$ cat src/rtl/control_bomba_agua_pkg.sv
// Shared definitions for the two-pump tank fill controller.
`timescale 1us/1ns
package control_bomba_agua_pkg;

  // Encodings match the original codebase so existing waveforms still decode.
  typedef enum logic [1:0] {
    NEXT1 = 2'd0,
    RUN1  = 2'd1,
    NEXT2 = 2'd2,
    RUN2  = 2'd3
  } state_t;

endpackage

$ cat src/rtl/control_bomba_agua.sv
// Mealy controller for two alternating water pumps; S (critical) overrides I (low level).
`timescale 1us/1ns
module control_bomba_agua
  import control_bomba_agua_pkg::*;
(
  input  logic I,
  input  logic S,
  output logic B1,
  output logic B2,
  input  logic clk,
  input  logic reset_n
);

  state_t state, state_nxt;

  always_ff @(posedge clk) begin
    if (reset_n) state <= NEXT1;
    else         state <= state_nxt;
  end

  // if/else on the inputs keeps pumps off when sensors are still undriven (X).
  always_comb begin
    state_nxt = state;
    B1        = 1'b0;
    B2        = 1'b0;
    if (!reset_n) begin
      case (state)
        NEXT1, RUN1: begin
          if (S) begin
            B1        = 1'b1;
            B2        = 1'b1;
            state_nxt = RUN1;
          end else if (I) begin
            B1        = 1'b1;
            state_nxt = RUN1;
          end else if (state == RUN1) begin
            state_nxt = NEXT2;
          end
        end
        NEXT2, RUN2: begin
          if (S) begin
            B1        = 1'b1;
            B2        = 1'b1;
            state_nxt = RUN2;
          end else if (I) begin
            B2        = 1'b1;
            state_nxt = RUN2;
          end else if (state == RUN2) begin
            state_nxt = NEXT1;
          end
        end
        default: state_nxt = NEXT1;
      endcase
    end
  end

endmodule

$ cat config.mk
export PLATFORM = asap7
export DESIGN_NAME = control_bomba_agua
export DESIGN_NICKNAME = d
export VERILOG_FILES = /design/src/rtl/control_bomba_agua_pkg.sv /design/src/rtl/control_bomba_agua.sv
export SDC_FILE = /design/constraint.sdc
export NUM_CORES = 1
export LEC_CHECK = 0
export ABC_AREA = 1
export BUFFER_PORTS_ARGS = -buffer_cell BUFx4_ASAP7_75t_R
export CORE_AREA = 1.2 1.2 5.3 5.5
export CORNER = TC
export CTS_CLUSTER_DIAMETER = 50
export DETAILED_ROUTE_END_ITERATION = 7
export DIE_AREA = 0 0 6.5 6.7
export PLACE_DENSITY_LB_ADDON = 0.05
export SETUP_SLACK_MARGIN = 2.0
export SLEW_MARGIN = 20
export SYNTH_ARGS = -nofsm -noshare
export SYNTH_HDL_FRONTEND = slang
export SYNTH_SLANG_ARGS = --single-unit
$ cat constraint.sdc
# times in ps, capacitances in fF
create_clock -name clk -period 240 [get_ports clk]
set_input_delay 12 -clock clk [delete_from_list [all_inputs] [get_ports clk]]
set_output_delay 12 -clock clk [all_outputs]
set_load 3 [all_outputs]
# [Word-level counts from Yosys, hierarchy flattened]
# Index checks and enable logic that the tools add are counted.
[totals] elab_cells=24 out_inout_bits=2 register_bits=2 inputBits=4
[classes] muxes=14 reduce_logical=4 n_eq_ne=5
[op_table] cell="2-bit two-way mux" n=6
[op_table] cell="4-bit inequality test, second input constant" n=2
[op_table] cell="1-bit two-way mux" n=5
[op_table] cell="2-bit == test, second input constant" n=2
[op_table] cell="1-bit case mux with 2 select lines" n=2
[op_table] cell="2-bit case mux with 2 select lines" n=1
[op_table] cell="2-bit OR reduction" n=2
[op_table] cell="2-bit by 1-bit == test with 1-bit output, second input constant" n=1
[op_table] cell="2-bit zero test" n=1
[op_table] cell="2-bit AND reduction" n=1

# [Longest topological paths before layout]
# Gate-level depths: netlist (run 1).
[depth] depth_word=5 depth_mapped=3 depth_no_buf=3

# [Worst setup path before layout (run 1)]
# OpenSTA, ideal clock, no wires.
[synth_path] kind="flip-flop to flip-flop" startpoint="register state[0]" endpoint="register state[1]" n_path_buf=0 synth_period_minus_slack_ps=120.0 slack_ps=120.0 setup_time_ps=20.3 arrival_ps=99.8 stages_incl_launch_ff=4 required_time_ps=219.7 cell_sequence="DFFHQNx1 NOR3x1 AND2x2 NOR2x1"
[synth_between] elab_chain_len=4 word_cells_on_any_way=10 classes_between="eq/ne (5); mux (1); reduce/logical (4)"
[synth_lines] element="start, declared" line="control_bomba_agua.sv:14" source="state_t state, state_nxt;"
[synth_lines] element="start signal, assigned" line="control_bomba_agua.sv:18" source="else state <= state_nxt;"
[synth_lines] element="2-bit == test, or another cell as far along" line="control_bomba_agua.sv:27, control_bomba_agua.sv:48"
[synth_lines] element="2-bit OR reduction" line="control_bomba_agua.sv:27" source="case (state)"
[synth_lines] element="4-bit inequality test (no line)"
[synth_lines] element="2-bit AND reduction (no line)"
# Parallel ways exist; a longest one is shown, timed or not.
# A chain may end at the register's enable or synchronous reset.

# [Worst setup path in the final report (run 1)]
[layout_path] startpoint="register state[1]" endpoint="output B2"
[layout_between] elab_chain_len=4 word_cells_on_any_way=8 classes_between="eq/ne (3); mux (2); reduce/logical (3)"
[layout_lines] element="2-bit == test, or another cell as far along" line="control_bomba_agua.sv:27"
[layout_lines] element="2-bit OR reduction" line="control_bomba_agua.sv:27"
[layout_lines] element="1-bit case mux with 2 select lines (*)" line="control_bomba_agua.sv:27"
[layout_lines] element="1-bit two-way mux (*)" line="control_bomba_agua.sv:26" source="if (!reset_n) begin"
[layout_lines] element="end, declared" line="control_bomba_agua.sv:9" source="output logic B2,"
# Every way passes the cells marked *; elsewhere a longest branch is shown, timed or not.

==> results of run 1 <==
==> metrics by stage <==
stage / std cells / total power, mW / cell area [µm²]
after floorplan: 11 / 0.01399 / 1.443
after global placement: 46 / 0.01727 / 2.829
after detailed placement: 46 / 0.01719 / 2.829
after CTS: 49 / 0.03523 / 3.047
after global routing: 49 / 0.03665 / 3.047
final: 49 / 0.03470 / 3.047
==> cell usage after synthesis <==
master    count  area [µm²]
AND2x2        1     0.08748
OA21x2        3      0.3062
INVx2         1     0.05832
DFFHQNx1      2      0.5832
INVx1         1     0.04374
NOR2x1        1     0.08748
OAI21x1       1      0.1166
NOR3x1        1      0.1604
==> per-layer routing <==
metal | vias up | global-route usage | part of all wire
M6 | 0 | 0 | 0
M5 | 0 | 0.01337 | 0.088
M2 | 59 | 0.01699 | 0.29
M3 | 9 | 0.01982 | 0.44
M7 | - | 0 | 0
M4 | 4 | 0.01455 | 0.12
M1 | 52 | - | -
==> cells by family after synthesis <==
| logic type | count (synthesis) | share of synthesized area |
|---|---|---|
| buffers and inverters | 2 | 0.07071 |
| DFF | 2 | 0.4040 |
| AOI/OAI and AO/OA | 4 | 0.2929 |
| and+or+nand+nor | 3 | 0.2323 |
==> cell type report <==
type / instances / area, µm² / area share
clock buffer: 3 / 0.2187 / 0.07177
inverter: 2 / 0.1021 / 0.03349
multi-input combinational: 7 / 0.7582 / 0.2488
sequential: 2 / 0.5832 / 0.1914
tap: 30 / 0.8748 / 0.2871
timing repair buffer: 5 / 0.5103 / 0.1675
==> worst reg2reg max path: cells and delay by family (launching register included) <==
family	cells	stage delay [ps]
and+or+nand+nor	2	37
DFF	1	53
buffers and inverters	1	18
==> worst paths after layout <==
check | startpoint | end | slack [ps] | cells past startpoint
hold / removal | reset_n | state[1]$_SDFFE_PP0P_ | 10 | 4
hold reg to reg | state[0]$_SDFFE_PP0P_ | state[1]$_SDFFE_PP0P_ | 72 | 3
setup reg to reg | state[1]$_SDFFE_PP0P_ | state[1]$_SDFFE_PP0P_ | 119 | 3
setup / recovery | state[1]$_SDFFE_PP0P_ | B2 | 70 | 3
==> layout by cell type, fill, tap and decap left out <==
| cell | count |
|---|---|
| NOR2x1 | 1 |
| OA21x2 | 3 |
| INVx2 | 1 |
| BUFx2 | 3 |
| NOR3x1 | 1 |
| AND2x2 | 1 |
| OAI21x1 | 1 |
| INVx1 | 1 |
| DFFHQNx1 | 2 |
| BUFx4 | 5 |
==> power breakdown <==
group          internal [mW]  switching, mW  total (mW)
logic                0.00340        0.00268     0.00608
registers             0.0106       0.000325      0.0109
clock network         0.0125        0.00529      0.0178
==> reports/results.ini, run 1 <==
[run_status]
status=finished, final reports clean

[grt]
first_global_vias=137
grt_pass1_wl_um=58
grt_max_degree=5
track_usage=0.01263
grt.overflow.total=0

[drt]
drc=0
ant_nets=0
wl_m2_um=10
viasPerCell=2.531
wl_m3_um=15
wire_per_inst_um=0.6939
vias=124
drt_iter0_drc=0
wirelength_um=34
route.m4.wl_um=4
dr.pass1.iters=1

[clock_network]
ctsLongestPathBuffers=2
cts_hold_buf=0
clk_pin_slew_ps=8
cts_tree=done
ctsResizeCount=0
cts-htree-levels=1
cts_buffers=3
cts.sinks=2
root_buffer=BUFx2
cts_setup_buffers=0
insertion_delay_ps=32

[synthesis]
ys_types=8
syn_inst=11
synth-seq-cells=2
synth_area_um2=1.443
yosysSeqAreaShare=0.4040
yosys_warnings=1
syn-num-nets=15
postSynthAreaPerCell_um2=0.1312

[layout]
layout-drive-gt1-share=0.6842
num-nets-final=25
area.growth.synth_to_final_pct=111.2
regMostFlops=state
reg_top3=state x2
fillers=85
post-route-util=0.1858
n_antenna_cell=0
largest_reg_flops=2

[floorplan]
dieArea_um2=43.55
io_pins=6
die_w_um=6.500
coreArea_um2=16.40
start_util=0.08798
die_h_um=6.700
num_rows=15

[critical_path]
path_max_fanout=3
startpoint_type=register
cp_slowest_cell=DFFHQNx1
worstPathRequired_ps=228
cp.buffers_inverters=2
worstPathCellList=INVx1, OA21x2, BUFx4
critical_path.top_delay_family=flip-flops
worstSetupEndpointType=output pin
path_class=register to output pin
slowest_delay_ps=53
crit_arrival_ps=158

[sta]
fin_worst_skew_ps=0.2863
finalSetupViolCount=0
whs_ps=9.520
worst_slew_pin_slew_ps=27.62
hold_viol_final=0
post-route-min-period_ps=170.0
max_slew_margin=0.9137
finalWorstSetupSlack_ps=70.00
finalCritPeriodShare=0.7083
rsz0062_at_grt=false
max_freq_ghz=5.882
maxSlewViolCount=0
setup_tns_ps=0

[power]
power.density_nw_per_um2=11390
p_leak_nw=2.075
vdd_drop_max_mv=1.793

[placed_design]
gp_congestion=0.4475
dpl.hpwl_um=30.30
place_ws_ps=106.4
place.port_buffers=5

[min_path]
min_path_type=input pin to register

[flow_run]
cap_violations=0

Power figures use the tool's default switching activity.
==> run 2: changes to the inputs <==
Settings changed: ABC_AREA 1 to 0.
Clock period 240 ps to 137 ps, I/O delays scaled along.
==> reports/results.ini, run 2 <==
[critical_path]
startpoint=state[1]$_SDFFE_PP0P_
path_max_fanout=2  ; -1
critical_path.top_delay_family=flip-flops
cp.buffers_inverters=2  ; unchanged
crit_arrival_ps=157  ; about the same
rr_startpoint=state[1]$_SDFFE_PP0P_
startpoint_type=register
cp_slowest_cell=DFFHQNx1
path_class=register to output pin
worstPathCellList=INVx2, AO21x1, AND2x2, BUFx6f
slowest_delay_ps=56  ; +3 ps
worstSetupEndpointType=output pin
worstPathRequired_ps=130  ; -98 ps

[clock_network]
cts.sinks=2  ; unchanged
insertion_delay_ps=33  ; about the same
root_buffer=BUFx2
cts-htree-levels=1  ; unchanged
cts_buffers=3  ; unchanged
clk_pin_slew_ps=7  ; about the same
cts_tree=done
ctsLongestPathBuffers=2  ; unchanged

[synthesis]
syn-num-nets=16  ; +1
synth-seq-cells=2  ; unchanged
yosys-top-cells-count=AND2x2, AO21x1, DFFHQNx1, INVx1
synth-main-ff-cell=DFFHQNx1
yosys_warnings=1  ; unchanged
synth_top_cell_by_area=DFFHQNx1
synth_area_um2=1.531  ; +6.1%
ys_types=8  ; unchanged
synth.top_cell.area_share=0.3810  ; -0.02309
synthTopCellsByArea=DFFHQNx1, AND2x2, AO21x1, XNOR2x1, AND2x4
synthArstFlopShare=0  ; unchanged
yosysSeqAreaShare=0.3810  ; -0.02309
postSynthAreaPerCell_um2=0.1276  ; -2.7%
syn_inst=12  ; +1

[drt]
wirelength_um=31  ; -8.8%
viasPerCell=2.235  ; -12%
drc=0  ; unchanged
ant_nets=0  ; unchanged
vias=114  ; -8.1%
drt_iter0_drc=2  ; +2
wire_per_inst_um=0.6078  ; -12%
dr.pass1.iters=2  ; +1

[sta]
finalCritPeriodShare=1.193
rsz0062_at_grt=true
finalWorstSetupSlack_ps=-26.45  ; -96.45 ps
fin_worst_skew_ps=0.6281  ; +0.3418 ps
worst_slew_pin_slew_ps=30.06  ; +2.441 ps
max_freq_ghz=6.118
hold_viol_final=0  ; unchanged
finalSetupViolCount=3  ; +3
max_slew_margin=0.9061  ; -0.007627
maxSlewViolCount=0  ; unchanged
post-route-min-period_ps=163.4

[floorplan]
io_pins=6  ; unchanged
coreArea_um2=16.40  ; unchanged
die_h_um=6.700  ; unchanged
start_util=0.09334  ; +0.005365
dieArea_um2=43.55  ; unchanged
die_w_um=6.500  ; unchanged
num_rows=15  ; unchanged

[layout]
n_antenna_cell=0  ; unchanged
post-route-util=0.2027  ; +0.01689
regMostFlops=state
reg_top3=state x2
num-nets-final=27  ; +8.0%
largest_reg_flops=2  ; unchanged
final_cell_mix=BUFx2, BUFx4
area.growth.synth_to_final_pct=117.1
layout-drive-gt1-share=0.6667  ; -0.01754

[power]
vdd_drop_max_mv=1.283  ; -28%
power_mw=0.06385  ; +84%
p_leak_nw=2.639  ; +27%
power.density_nw_per_um2=19210  ; +69%

[min_path]
min-delay-start=I
min_path_type=input pin to register

[grt]
grt_pass1_wl_um=55  ; -5.2%
grt.overflow.total=0  ; unchanged
first_global_vias=146  ; +6.6%
grt_max_degree=5  ; unchanged
track_usage=0.01281  ; +0.0001816

[run_status]
violations=setup timing
status=complete, but fails checks

[placed_design]
place.port_buffers=5  ; unchanged
gp_congestion=0.4453  ; -0.49%

[flow_run]
cap_violations=0  ; unchanged

run 2: worst paths after layout:
path / slack (ps) / to / cells after the start
setup / recovery: -26 / B2 / 4
hold / removal: 10 / state[0]$_SDFFE_PP0P_ / 2
setup reg to reg: -1 / state[1]$_SDFFE_PP0P_ / 4
hold reg to reg: 80 / state[1]$_SDFFE_PP0P_ / 3
run 2: repair_timing:
action | CTS | global route
gates resized for setup | 5 | 0
hold buffers | 0 | 0
pin swaps | 2 | 0
setup buffers | 1 | 1
endpoints found under the setup margin | 2 | 3
run 2: through the flow:
stage / cell area (µm²) / hold WS [ps] / cells / setup WS [ps] / setup TNS, ps
CTS: 3.324 / 10.12 / 51 / -27.84 / -51.62
finish: 3.324 / 10.14 / 51 / -26.45 / -48.05
global route: 3.324 / 8.789 / 51 / -32.63 / -65.99
global placement: 2.916 / 45.14 / 47 / -9.156 / -9.156
detailed placement: 2.916 / 44.59 / 47 / -7.818 / -7.818
floorplan: 1.531 / 17.52 / 12 / 11.73 / 0
run 2: where the power goes:
part / internal, mW / switching, mW
Combinational: 0.00878 / 0.00507
Sequential: 0.0186 / 0.000496
Clock: 0.0218 / 0.00908
Total: 0.0492 / 0.0146
run 2: cells by family (layout without fill, tap and decap cells):
logic type             after synthesis  after routing  share of synthesized area
XOR/XNOR                             1              1                     0.1143
flip-flops                           2              2                     0.3810
buffers and inverters                2             11                    0.05714
AND/OR/NAND/NOR                      4              4                     0.2667
AO/OA/AOI/OAI                        3              3                     0.1810
run 2: layer usage:
metal,GRT usage,vias to the layer above,routed length (µm)
M6,0,0,0
M2,0.02048,46,13
M7,0,-,0
M4,0.01261,5,3
M1,-,54,-
M3,0.01296,9,9
M5,0.02160,0,5
run 2: cell type report:
cell class | instances | area (µm²)
multi-input combinational | 8 | 0.8602
sequential | 2 | 0.5832
inverter | 2 | 0.1021
timing repair buffer | 6 | 0.6853
fill | 93 | 13.08
clock buffer | 3 | 0.2187
tap | 30 | 0.8748
